===== config.mk =====
export PLATFORM = ihp-sg13g2
export DESIGN_NAME = tmr_sched
export DESIGN_NICKNAME = d
export VERILOG_FILES = /design/src/rtl/tmr_sched.sv
export SDC_FILE = /design/constraint.sdc
export NUM_CORES = 1
export LEC_CHECK = 0
export ABC_AREA = 1
export ABC_CLOCK_PERIOD_IN_PS = 2000
export BUFFER_PORTS_ARGS = -buffer_cell sg13g2_buf_2
export CAP_MARGIN = 10
export CORE_MARGIN = 22
export CORE_UTILIZATION = 40
export DETAILED_ROUTE_END_ITERATION = 12
export PLACE_DENSITY = 0.77
export SYNTH_ARGS = -nofsm -noshare
export SYNTH_HDL_FRONTEND = slang
export SYNTH_SLANG_ARGS = --single-unit

===== constraint.sdc =====
create_clock -name clk -period 2 [get_ports clk]
set_clock_uncertainty 0.2 [all_clocks]
set_input_delay 0.2 -clock clk [delete_from_list [all_inputs] [get_ports clk]]
set_output_delay 0.2 -clock clk [all_outputs]
set_load 0.02 [all_outputs]

===== src/rtl/tmr_sched.sv =====
`default_nettype none
// ============================================================================
// Module      : tmr_sched
// Description : Round-robin scheduler sharing one down-counting one-shot
//               timer between NREQ requesters. The winner's timeout is
//               loaded, counted down to zero, and a one-cycle done pulse is
//               returned under a four-phase req/done handshake.
//               Optional build macro: TMR_SCHED_ABORT_EN (owner dropping
//               req during a run aborts it without a done pulse).
// Revision    : 1.0 - initial release
// ============================================================================
module tmr_sched #(
  parameter int WIDTH = 16,   // timer / timeout width
  parameter int NREQ  = 4,    // number of requesters (2..16)
  parameter int IDXW  = 2     // index width, 2**IDXW >= NREQ
) (
  input  logic                  clk,
  input  logic                  rstn,
  input  logic [NREQ-1:0]       i_req,
  input  logic [NREQ*WIDTH-1:0] i_top,
  output logic [NREQ-1:0]       o_gnt,
  output logic [NREQ-1:0]       o_done,
  output logic                  o_busy,
  output logic [IDXW-1:0]       o_owner,
  output logic [WIDTH-1:0]      o_cnt
);

  typedef enum logic [1:0] {
    S_IDLE = 2'd0,
    S_RUN  = 2'd1,
    S_WAIT = 2'd2
  } state_t;

  localparam logic [NREQ-1:0] C_ONE = {{(NREQ-1){1'b0}}, 1'b1};

  // (a + b) mod NREQ for operands already below NREQ; one subtract suffices.
  function automatic logic [IDXW-1:0] f_add_mod(input logic [IDXW-1:0] a,
                                                input logic [IDXW:0]   b);
    logic [IDXW+1:0] s;
    s = (IDXW+2)'(a) + (IDXW+2)'(b);
    if (s >= (IDXW+2)'(NREQ)) begin
      s = s - (IDXW+2)'(NREQ);
    end
    return s[IDXW-1:0];
  endfunction

  // Registered state
  state_t            r_state;
  logic [NREQ-1:0]   r_gnt;
  logic [NREQ-1:0]   r_done;
  logic              r_busy;
  logic [IDXW-1:0]   r_owner;
  logic [WIDTH-1:0]  r_cnt;
  logic [IDXW-1:0]   r_ptr;

  // Next-state values
  state_t            w_state_nxt;
  logic [NREQ-1:0]   w_gnt_nxt;
  logic [NREQ-1:0]   w_done_nxt;
  logic              w_busy_nxt;
  logic [IDXW-1:0]   w_owner_nxt;
  logic [WIDTH-1:0]  w_cnt_nxt;
  logic [IDXW-1:0]   w_ptr_nxt;

  // Arbitration and helper signals
  logic [WIDTH-1:0]  w_top [NREQ];
  logic              w_any;
  logic [IDXW-1:0]   w_winner;
  logic [IDXW-1:0]   w_idx;
  logic [NREQ-1:0]   w_winner_oh;
  logic [NREQ-1:0]   w_owner_oh;
  logic              w_owner_req;
  logic              w_abort;

  // Unpack the flat timeout bus into one entry per requester.
  genvar gi;
  generate
    for (gi = 0; gi < NREQ; gi++) begin : g_top
      assign w_top[gi] = i_top[gi*WIDTH +: WIDTH];
    end
  endgenerate

  assign w_owner_req = i_req[r_owner];
  assign w_winner_oh = C_ONE << w_winner;
  assign w_owner_oh  = C_ONE << r_owner;

`ifdef TMR_SCHED_ABORT_EN
  // Owner withdrawing its request mid-run cancels the run.
  assign w_abort = ~w_owner_req;
`else
  // Withdrawal during a run is ignored; the run always completes.
  assign w_abort = 1'b0;
`endif

  // Round-robin search: first requester at or after r_ptr (mod NREQ).
  // The loop runs from the farthest offset down so the nearest one wins.
  always_comb begin
    w_any    = 1'b0;
    w_winner = r_ptr;
    w_idx    = r_ptr;
    for (int k = NREQ - 1; k >= 0; k--) begin
      w_idx = f_add_mod(r_ptr, (IDXW+1)'(k));
      if (i_req[w_idx]) begin
        w_any    = 1'b1;
        w_winner = w_idx;
      end
    end
  end

  // Next-state and datapath decode; every target defaults to hold.
  always_comb begin
    w_state_nxt = r_state;
    w_gnt_nxt   = r_gnt;
    w_done_nxt  = '0;
    w_owner_nxt = r_owner;
    w_cnt_nxt   = r_cnt;
    w_ptr_nxt   = r_ptr;

    case (r_state)
      S_IDLE: begin
        if (w_any) begin
          w_state_nxt = S_RUN;
          w_gnt_nxt   = w_winner_oh;
          w_owner_nxt = w_winner;
          w_cnt_nxt   = w_top[w_winner];
          w_ptr_nxt   = f_add_mod(w_winner, (IDXW+1)'(1));
        end
      end

      S_RUN: begin
        if (w_abort) begin
          // Interrupted run: no done, pointer keeps its grant-time value.
          w_state_nxt = S_IDLE;
          w_gnt_nxt   = '0;
          w_cnt_nxt   = '0;
        end else if (r_cnt != '0) begin
          w_cnt_nxt = r_cnt - WIDTH'(1);
        end else begin
          // Count exhausted: decrement is blocked here, so cnt never wraps.
          w_state_nxt = S_WAIT;
          w_gnt_nxt   = '0;
          w_done_nxt  = w_owner_oh;
        end
      end

      S_WAIT: begin
        // Hold until the owner completes the handshake; other requests
        // simply remain pending on i_req.
        if (!w_owner_req) begin
          w_state_nxt = S_IDLE;
        end
      end

      default: begin
        w_state_nxt = S_IDLE;
        w_gnt_nxt   = '0;
      end
    endcase

    w_busy_nxt = (w_state_nxt != S_IDLE);
  end

  // State and datapath registers with asynchronous clear.
  always_ff @(posedge clk or negedge rstn) begin
    if (!rstn) begin
      r_state <= S_IDLE;
      r_gnt   <= '0;
      r_done  <= '0;
      r_busy  <= 1'b0;
      r_owner <= '0;
      r_cnt   <= '0;
      r_ptr   <= '0;
    end else begin
      r_state <= w_state_nxt;
      r_gnt   <= w_gnt_nxt;
      r_done  <= w_done_nxt;
      r_busy  <= w_busy_nxt;
      r_owner <= w_owner_nxt;
      r_cnt   <= w_cnt_nxt;
      r_ptr   <= w_ptr_nxt;
    end
  end

  assign o_gnt   = r_gnt;
  assign o_done  = r_done;
  assign o_busy  = r_busy;
  assign o_owner = r_owner;
  assign o_cnt   = r_cnt;

endmodule
`default_nettype wire


==> impl_metrics.json, run 1 <==
{
  "switching_share_pct": 42.15,
  "yosys.area_share.simple_pct": 50.67,
  "grt_overflow": 0,
  "clk_path_buf_depth": 2,
  "ir_worst_vdd_mv": 5.443,
  "post_drt_via_cell_ratio": 5.522,
  "core_um2": 10580,
  "antenna_found_initial": 0,
  "grt_pass1_vias": 2762,
  "synth_compound_area_share_pct": 6.526,
  "h-tree-depth": 3,
  "slew_headroom_pct": 91.31,
  "wl_metal3_um": 5445,
  "grt_max_degree": 9,
  "powerDensity_nw_per_um2": 648.3,
  "area_delta_synth_final_pct": 28.62,
  "min_period_over_period_pct": 94.13,
  "die_x_um": 148.1,
  "dieArea_um2": 21940,
  "numClockSinks": 31,
  "p_leak_nw": 334.7,
  "synth-xor-area-share_pct": 0.6695,
  "crit_slowest_cell": "dfrbpq_1",
  "drive_above_1_share_pct": 28.69,
  "synth_nets": 439,
  "diodes": 0,
  "initial_utilization_pct": 40.98,
  "yosys-mux-area-fraction_pct": 0,
  "end_kind": "register",
  "r2r_start": "o_cnt[1]$_DFFE_PN0P_",
  "finalWirelength_um": 11880,
  "synth-seq-cells": 31,
  "p_comb_share_pct": 55.1,
  "hold_end": "o_cnt[4]$_DFFE_PN0P_",
  "hold_depth": 5,
  "pin_count": 97,
  "finalSetupViolCount": 0,
  "yosysWarningCount": 1,
  "synth_area_um2": 4336,
  "fin_nets": 573,
  "synth_seq_area_share_pct": 35.02,
  "drtIter0Drc": 210,
  "p_switching_mw": 1.524,
  "first_pass_iters": 4,
  "synth_comb_area_leader": "simple AND/OR/NAND/NOR gates",
  "ys_types": 25,
  "clock.fmax_mhz": 531.2,
  "clk_latency_ns": 0.22,
  "die_h_um": 148.1,
  "outcome": "completed",
  "n_tap_cell": 0,
  "io_buffers": 96,
  "power.share.clock_pct": 8.7,
  "metal4_length_um": 444,
  "drc": 0,
  "nFillCells": 678,
  "worst_slew_pin_slew_ns": 0.2178,
  "grt_use_total_pct": 7.436,
  "num_rows": 27,
  "hold_start": "i_top[36]",
  "ant_nets": 0,
  "crit_type": "reg -> reg",
  "intPower_mw": 2.092,
  "whs_ns": 0.08317,
  "tns_ns": 0,
  "dp_hpwl_um": 10010,
  "hold_violations": 0,
  "pre_cts_slack_ns": 0.06100,
  "clk_pin_slew_worst_paths_ns": 0.04,
  "pwr-share-seq_pct": 36.2,
  "numCtsBuffers": 9,
  "drv_fanout": 0,
  "hp-class": "in -> reg",
  "r2r_cells": 10,
  "cts_root_buf": "buf_4",
  "synthesis.instances": 369,
  "cts_tree": "done",
  "max_stage_delay_ns": 0.20,
  "regToRegSetupSlack_ns": 0.12,
  "finalWorstSetupSlack_ns": 0.1173,
  "grt_pass1_wl_um": 18140,
  "syn_avg_cell_area_um2": 11.75,
  "gp_congestion": 0.5981,
  "crit_required_ns": 1.88,
  "crit_arrival_ns": 1.77,
  "wl_per_cell_um": 23.66,
  "crit_path_cell_trace": "nor2_2 -> nand4_1 -> nor3_2 -> nand3_1 -> nor3_2 -> nand3_1 -> nand2_2 -> buf_1 -> nand2_1 -> o21ai_1",
  "min_period_ns": 1.883,
  "report.final.slew_viol_count": 0,
  "r2r-end": "o_gnt[0]$_DFFE_PN0P_",
  "max_cap_violations": 0,
  "via_count": 2772,
  "critPathMaxFanout": 8,
  "metal2_length_um": 5984,
  "startpoint_type": "register"
}
-- layout make-up --
cell class / count / area (µm²) / share of cell area (%)
clock buffer: 9 / 130.6 / 2.342
clock inverter: 1 / 5.443 / 0.09759
inverter: 28 / 165.1 / 2.960
multi-input combinational: 298 / 2531 / 45.38
sequential: 31 / 1522 / 27.29
timing repair buffer: 135 / 1223 / 21.93
-- cells by family after synthesis --
kind of cell | Yosys count
simple gates | 266
buf+inv | 40
flops | 31
compound gates | 30
xor+xnor | 2
-- stage by stage --
stage / power [mW] / instance area, µm² / util [%] / std cells
after floorplan: 2.571 / 4336 / - / 369
after global placement: 3.189 / 5294 / 50.03 / 484
after detailed placement: 3.240 / 5294 / 50.03 / 484
after CTS: 3.561 / 5431 / 51.32 / 494
after global routing: 3.939 / 5577 / 52.71 / 502
final: 3.616 / 5577 / 52.71 / 502
-- cell usage after synthesis, drive strengths merged --
library cell / count / share of area [%]
nor2b: 21 / 4.4
nand4: 1 / 0.25
dfrbpq: 31 / 35
nand2b: 3 / 0.63
nor3: 5 / 1.4
and2: 1 / 0.21
nand3b: 2 / 0.59
o21ai: 8 / 1.7
nor2: 27 / 4.7
inv: 28 / 3.8
nand3: 71 / 15
buf: 12 / 3.3
a21oi: 18 / 3.8
nand2: 135 / 24
xnor2: 1 / 0.33
a22oi: 2 / 0.50
a21o: 2 / 0.59
xor2: 1 / 0.33
-- registers in the layout, indices dropped and copies added, names as in the netlist --
register	flops
o_gnt	4
o_done	4
r_ptr	2
o_owner	2
o_cnt	16
r_state	2
o_busy	1
-- worst max-delay path, delay by kind of cell (launching register included) --
| kind | cells | cell delay (ns) |
|---|---|---|
| AO/OA/AOI/OAI | 1 | 0.13 |
| buffers and inverters | 1 | 0.08 |
| AND/OR/NAND/NOR | 8 | 1.13 |
| flip-flops | 1 | 0.20 |
-- worst max path at each step --
stage                     cells past startpoint  slack [ns]                 start                    end
final                                        10        0.12  o_cnt[1]$_DFFE_PN0P_   o_gnt[0]$_DFFE_PN0P_
after global routing                         17       -0.01  r_ptr[0]$_DFFE_PN0P_   o_cnt[6]$_DFFE_PN0P_
after CTS                                    12        0.04  o_cnt[0]$_DFFE_PN0P_  o_cnt[13]$_DFFE_PN0P_
after detailed placement                     12        0.06  o_cnt[0]$_DFFE_PN0P_  o_cnt[13]$_DFFE_PN0P_
after global placement                       17        0.13  r_ptr[0]$_DFFE_PN0P_   o_cnt[6]$_DFFE_PN0P_
after floorplan                              11        0.17  o_cnt[0]$_DFFE_PN0P_  o_cnt[14]$_DFFE_PN0P_
-- layout by cell type, fill, tap and decap left out, types with 17 or more instances in the layout --
master	synthesis	final
buf_2	1	104
inv_1	27	28
nand3_1	71	71
dfrbpq_1	31	29
nor2_1	25	23
buf_1	9	25
nand2_1	122	118
a21oi_1	18	18
nand2_2	13	17
nor2b_1	21	21
-- what timing repair did --
action,4_1_cts,5_1_grt
endpoints found under the hold margin,0,2
setup endpoints to repair,0,18
setup buffers,0,7
gates resized for setup,0,24
hold buffers,0,1
-- routing by layer --
layer | GRT usage [%] | vias to the layer above | part of all wire [%]
Metal4 | 0.1490 | 0 | 3.7
Metal1 | - | 1484 | -
Metal2 | 18.12 | 1228 | 50
Metal3 | 12.20 | 60 | 46
Metal5 | 0 | - | 0
-- power groups by stage --
| stage | Combinational [mW] | Clock [mW] | Sequential [mW] |
|---|---|---|---|
| 4_1_cts | 1.93 | 0.321 | 1.31 |
| 2_1_floorplan | 1.19 | 0 | 1.38 |
| 6_report | 1.99 | 0.314 | 1.31 |
| 5_1_grt | 2.25 | 0.350 | 1.34 |
| 3_3_place_gp | 1.88 | 0 | 1.31 |
| 3_5_place_dp | 1.92 | 0 | 1.32 |
(Power assumes the default switching activity.)
==> run 2: changes to the inputs <==
--- a/config.mk
+++ b/config.mk
@@ -6,7 +6,7 @@
 export NUM_CORES = 1
 export LEC_CHECK = 0
 export ABC_AREA = 1
-export ABC_CLOCK_PERIOD_IN_PS = 2000
+export ABC_CLOCK_PERIOD_IN_PS = 1800
 export BUFFER_PORTS_ARGS = -buffer_cell sg13g2_buf_2
 export CAP_MARGIN = 10
 export CORE_MARGIN = 22
==> constraint.sdc (replaced) <==
create_clock -name clk -period 1.8 [get_ports clk]
set_clock_uncertainty 0.2 [all_clocks]
set_input_delay 0.18 -clock clk [delete_from_list [all_inputs] [get_ports clk]]
set_output_delay 0.18 -clock clk [all_outputs]
set_load 0.02 [all_outputs]
==> impl_metrics.json, run 2 (synthesis gave the netlist of run 1 again) <==
{
  "numClockSinks": 31,
  "grt_max_degree": 9,
  "crit_arrival_ns": 1.66,
  "hold_end": "o_cnt[13]$_DFFE_PN0P_",
  "die_h_um": 148.1,
  "post_drt_via_cell_ratio": 5.384,
  "drc": 0,
  "wl_per_cell_um": 23.90,
  "mostFrequentLayoutCells": "nand2_1 (111), buf_2 (103), nand3_1 (71), buf_1 (56), dfrbpq_1 (27)",
  "final_common_cell": "nand2_1",
  "numCtsBuffers": 9,
  "via_count": 2902,
  "diodes": 0,
  "num_rows": 27,
  "grt_pass1_wl_um": 18860,
  "dp_hpwl_um": 10480,
  "clk_latency_ns": 0.22,
  "largest_reg_flops": 16,
  "core_um2": 10580,
  "crit_required_ns": 1.71,
  "critPathMaxFanout": 8,
  "slew_headroom_pct": 91.78,
  "hp-class": "in -> reg",
  "worst_slew_pin_slew_ns": 0.2060,
  "ant_nets": 0,
  "r2r-end": "o_cnt[14]$_DFFE_PN0P_",
  "grt_pass1_vias": 2872,
  "cts_tree": "done",
  "hold_start": "i_top[45]",
  "clk_path_buf_depth": 2,
  "max_cap_violations": 0,
  "grt_overflow": 0,
  "whs_ns": 0.05526,
  "regToRegSetupSlack_ns": 0.05,
  "powerDensity_nw_per_um2": 752.9,
  "crit_type": "reg -> reg",
  "grt_use_total_pct": 7.818,
  "clk_pin_slew_worst_paths_ns": 0.04,
  "fin_nets": 604,
  "drtIter0Drc": 226,
  "hold_violations": 0,
  "die_x_um": 148.1,
  "drv_fanout": 0,
  "r2r_start": "r_ptr[0]$_DFFE_PN0P_",
  "initial_utilization_pct": 40.98,
  "outcome": "completed",
  "area_delta_synth_final_pct": 39.46,
  "gp_congestion": 0.5928,
  "hold_depth": 5,
  "antenna_found_initial": 0,
  "p_total_mw": 4.553,
  "clock.fmax_mhz": 570.6,
  "min_period_over_period_pct": 97.36,
  "finalSetupViolCount": 0,
  "n_tap_cell": 0,
  "cts_root_buf": "buf_4",
  "drive_above_1_share_pct": 32.10,
  "report.final.slew_viol_count": 0,
  "io_buffers": 96,
  "r2r_cells": 14,
  "end_kind": "register",
  "min_period_ns": 1.753,
  "finalWirelength_um": 12880,
  "startpoint_type": "register",
  "ir_worst_vdd_mv": 18.72,
  "h-tree-depth": 3,
  "pin_count": 97,
  "rsz0062_at_grt": "yes",
  "first_pass_iters": 5,
  "nFillCells": 640,
  "dieArea_um2": 21940,
  "p_leak_nw": 313.5
}
## run 2: cell types whose count changed in the layout (fill, tap and decap cells not counted), moves of 2 or more
cell	previous run	this run
nand2_1	118	111
dfrbpq_2	2	4
nor2_2	4	13
nor2_1	23	14
inv_1	28	26
dfrbpq_1	29	27
buf_1	25	56
nand2_2	17	24
buf_8	1	9
## run 2: cell type report
class | instances | area (µm²) | area share, %
inverter | 28 | 172.4 | 2.850
clock inverter | 1 | 5.443 | 0.09001
clock buffer | 15 | 174.2 | 2.880
multi-input combinational | 298 | 2600 | 42.99
timing repair buffer | 166 | 1569 | 25.95
sequential | 31 | 1526 | 25.23
## run 2: metal layers
| metal | global-route usage [%] | part of all wire [%] | routed length [µm] |
|---|---|---|---|
| Metal4 | 0.1490 | 4.0 | 518 |
| Metal2 | 20.37 | 52 | 6745 |
| Metal3 | 11.83 | 44 | 5617 |
| Metal5 | 0 | 0 | 0 |
## run 2: critical path: stages, from the launching register on
cell and delay [ns]:
dfrbpq_2 0.23, buf_8 0.10, xor2_1 0.11, nor2_2 0.10, o21ai_1 0.11, buf_1 0.10, a21oi_2 0.14, buf_8 0.12
buf_1 0.07, nand3_1 0.10, nand2_2 0.06, nor2b_1 0.03, nand2_1 0.04, nand3_1 0.09, nand2_1 0.05
## run 2: where the power goes
group | switching, mW | total [mW] | internal, mW
logic | 1.51 | 2.71 | 1.20
clock network | 0.169 | 0.391 | 0.221
registers | 0.182 | 1.45 | 1.27
## run 2: how the worst max path moves through the flow
stage	start	to	slack, ns	depth (start not counted)
5_1_grt	r_ptr[0]$_DFFE_PN0P_	o_cnt[5]$_DFFE_PN0P_	-0.08	15
3_3_place_gp	r_ptr[0]$_DFFE_PN0P_	o_cnt[7]$_DFFE_PN0P_	0.009	15
6_report	r_ptr[0]$_DFFE_PN0P_	o_cnt[14]$_DFFE_PN0P_	0.05	14
2_1_floorplan	o_cnt[2]$_DFFE_PN0P_	o_cnt[14]$_DFFE_PN0P_	0.01	11
4_1_cts	r_ptr[0]$_DFFE_PN0P_	o_cnt[8]$_DFFE_PN0P_	0.01	15
3_5_place_dp	r_ptr[0]$_DFFE_PN0P_	o_cnt[9]$_DFFE_PN0P_	-0.07	15
## run 2: through the flow
step           cell area, µm²  setup slack [ns]  instances  TNS (ns)  util [%]
2_1_floorplan            4340           0.01135        369         0         -
3_3_place_gp             5400          0.009441        494         0     51.03
3_5_place_dp             5400          -0.07251        494   -0.4832     51.03
4_1_cts                  5632           0.01013        512         0     53.22
5_1_grt                  6047          -0.08368        539   -0.8493     57.15
6_report                 6047           0.04747        539         0     57.15
## run 2: repair_timing
action,CTS,global route
endpoints found under the hold margin,3,0
setup endpoints to repair,16,21
resized for setup,9,46
pin swaps,0,15
setup buffers,1,28
hold buffers,1,0
==> run 3: changes to the inputs <==
--- a/config.mk
+++ b/config.mk
@@ -7,7 +7,7 @@
 export LEC_CHECK = 0
 export ABC_AREA = 1
 export ABC_CLOCK_PERIOD_IN_PS = 1800
-export BUFFER_PORTS_ARGS = -buffer_cell sg13g2_buf_2
+export BUFFER_PORTS_ARGS = -buffer_cell sg13g2_buf_4
 export CAP_MARGIN = 10
 export CORE_MARGIN = 22
 export CORE_UTILIZATION = 40
==> impl_metrics.json, run 3 (synthesis gave the netlist of run 1 again) <==
{
  "min_period_over_period_pct": 98.88,
  "clk_path_buf_depth": 2,
  "numCtsBuffers": 9,
  "pin_count": 97,
  "r2r_cells": 13,
  "die_h_um": 148.1,
  "area_delta_synth_final_pct": 48.45,
  "end_kind": "register",
  "cts_tree": "done",
  "critPathTopFamily": "simple AND/OR/NAND/NOR gates",
  "ant_nets": 0,
  "metal2_length_um": 6739,
  "drive_above_1_share_pct": 31.62,
  "metal4_length_um": 344,
  "hold_start": "i_top[36]",
  "finalWirelength_um": 12750,
  "n_tap_cell": 0,
  "mostFrequentLayoutCells": "nand2_1 (113), buf_4 (110), nand3_1 (71), buf_1 (37), dfrbpq_1 (28)",
  "post_drt_via_cell_ratio": 5.482,
  "ir_worst_vdd_mv": 12.44,
  "grt-busiest-layer": "Metal2",
  "antenna_found_initial": 0,
  "r2r_start": "o_cnt[1]$_DFFE_PN0P_",
  "powerDensity_nw_per_um2": 695.5,
  "clock.fmax_mhz": 561.8,
  "max_stage_delay_ns": 0.19,
  "drtIter0Drc": 177,
  "dieArea_um2": 21940,
  "crit_path_cell_trace": "nor2_2 -> nand4_1 -> nor3_2 -> nand3_1 -> nor3_2 -> nand3_1 -> nand2_2 -> nand2_2 -> buf_8 -> inv_8 -> buf_2 -> nand2_2 -> nand2_1",
  "path_common_cell": "nand2_2",
  "hold_violations": 0,
  "grt_pass1_vias": 2863,
  "via_count": 2878,
  "crit_required_ns": 1.70,
  "startpoint_type": "register",
  "fin_nets": 590,
  "outcome": "completed",
  "tns_ns": 0,
  "numClockSinks": 31,
  "h-tree-depth": 3,
  "final_common_cell": "nand2_1",
  "wl_metal3_um": 5666,
  "final_cells": 525,
  "max_cap_violations": 0,
  "dp_hpwl_um": 10620,
  "p_total_mw": 4.477,
  "gp_congestion": 0.5858,
  "largest_reg_flops": 16,
  "core_um2": 10580,
  "min_period_ns": 1.780,
  "p_comb_share_pct": 58.7,
  "die_x_um": 148.1,
  "whs_ns": 0.06628,
  "use_metal4_pct": 0.1916,
  "rsz0062_at_grt": "yes",
  "grt_pass1_wl_um": 19270,
  "num_rows": 27,
  "use_metal2_pct": 20.01,
  "slew_headroom_pct": 87.31,
  "first_pass_iters": 4,
  "hold_end": "o_cnt[4]$_DFFE_PN0P_",
  "worst_slew_pin_slew_ns": 0.3181,
  "intPower_mw": 2.670,
  "report.final.slew_viol_count": 0,
  "p_switching_mw": 1.807,
  "crit_arrival_ns": 1.68,
  "drc": 0,
  "switching_share_pct": 40.35,
  "crit_slowest_cell": "dfrbpq_2",
  "p_leak_nw": 298.6,
  "io_buffers": 96,
  "pwr-share-seq_pct": 32.4,
  "clk_pin_slew_worst_paths_ns": 0.04,
  "grt_overflow": 0,
  "wl_per_cell_um": 24.29,
  "finalSetupViolCount": 0,
  "diodes": 0,
  "grt_use_total_pct": 7.938,
  "r2r-end": "o_cnt[5]$_DFFE_PN0P_",
  "critPathMaxFanout": 5,
  "dp.cells": 498,
  "cts_root_buf": "buf_4",
  "hp-class": "in -> reg",
  "use_metal3_pct": 12.49,
  "path_buf_inv": 3,
  "power.share.clock_pct": 8.9,
  "hold_depth": 5,
  "regToRegSetupSlack_ns": 0.02,
  "clk_latency_ns": 0.22,
  "grt_max_degree": 9,
  "crit_type": "reg -> reg",
  "drv_fanout": 0,
  "utilization_pct": 60.84,
  "initial_utilization_pct": 40.98
}
run 3: cell types whose count changed in the layout (fill, tap and decap cells not counted), moves of 2 or more:
cell     delta
nand2_1     +2
nor2_2      -7
nor2_1      +7
buf_2      -91
nand2_2     -2
buf_1      -19
buf_8       -3
buf_4      +98
run 3: power groups by stage:
stage,clock network (mW),registers [mW],logic [mW]
finish,0.398,1.45,2.63
floorplan,0,1.54,1.32
CTS,0.412,1.44,2.42
global route,0.444,1.47,2.89
global placement,0,1.44,2.35
detailed placement,0,1.45,2.41
run 3: stage by stage:
stage / worst slack, ns / instance area (µm²)
2_1_floorplan: 0.01135 / 4340
3_3_place_gp: 0.06187 / 5966
3_5_place_dp: 0.01059 / 5966
4_1_cts: 0.005578 / 6162
5_1_grt: -0.1290 / 6437
6_report: 0.02009 / 6437
run 3: worst max path at each step:
stage,start,endpoint,cells past startpoint
3_5_place_dp,r_ptr[0]$_DFFE_PN0P_,o_cnt[1]$_DFFE_PN0P_,16
3_3_place_gp,r_ptr[0]$_DFFE_PN0P_,o_cnt[9]$_DFFE_PN0P_,16
5_1_grt,o_cnt[1]$_DFFE_PN0P_,o_cnt[0]$_DFFE_PN0P_,13
4_1_cts,r_ptr[0]$_DFFE_PN0P_,o_cnt[1]$_DFFE_PN0P_,16
6_report,o_cnt[1]$_DFFE_PN0P_,o_cnt[5]$_DFFE_PN0P_,13
2_1_floorplan,o_cnt[2]$_DFFE_PN0P_,o_cnt[14]$_DFFE_PN0P_,11
run 3: layout make-up:
type | count | area [µm²]
Sequential cell | 31 | 1524
Multi-Input combinational cell | 298 | 2564
Fill cell | 624 | 4144
Clock inverter | 1 | 5.443
Timing Repair Buffer | 152 | 2003
Inverter | 28 | 166.9
Clock buffer | 15 | 174.2
run 3: what timing repair did:
item                       in CTS  in global routing
setup endpoints to repair       0                 25
setup buffers                   0                 10
hold buffers                    1                  0
hold endpoints to repair        4                  0
resized for setup               0                 41
run 3: metal layers:
layer / share of wire [%] / up-vias
Metal1: - / 1525
Metal2: 53 / 1301
Metal3: 44 / 52
Metal4: 2.7 / 0
Metal5: 0 / -
run 3: worst register-to-register path, delay by kind of cell, from the launching register on:
| family | cells | stage delay (ns) |
|---|---|---|
| buffers and inverters | 3 | 0.21 |
| AND/OR/NAND/NOR | 10 | 1.07 |
| flip-flops | 1 | 0.19 |
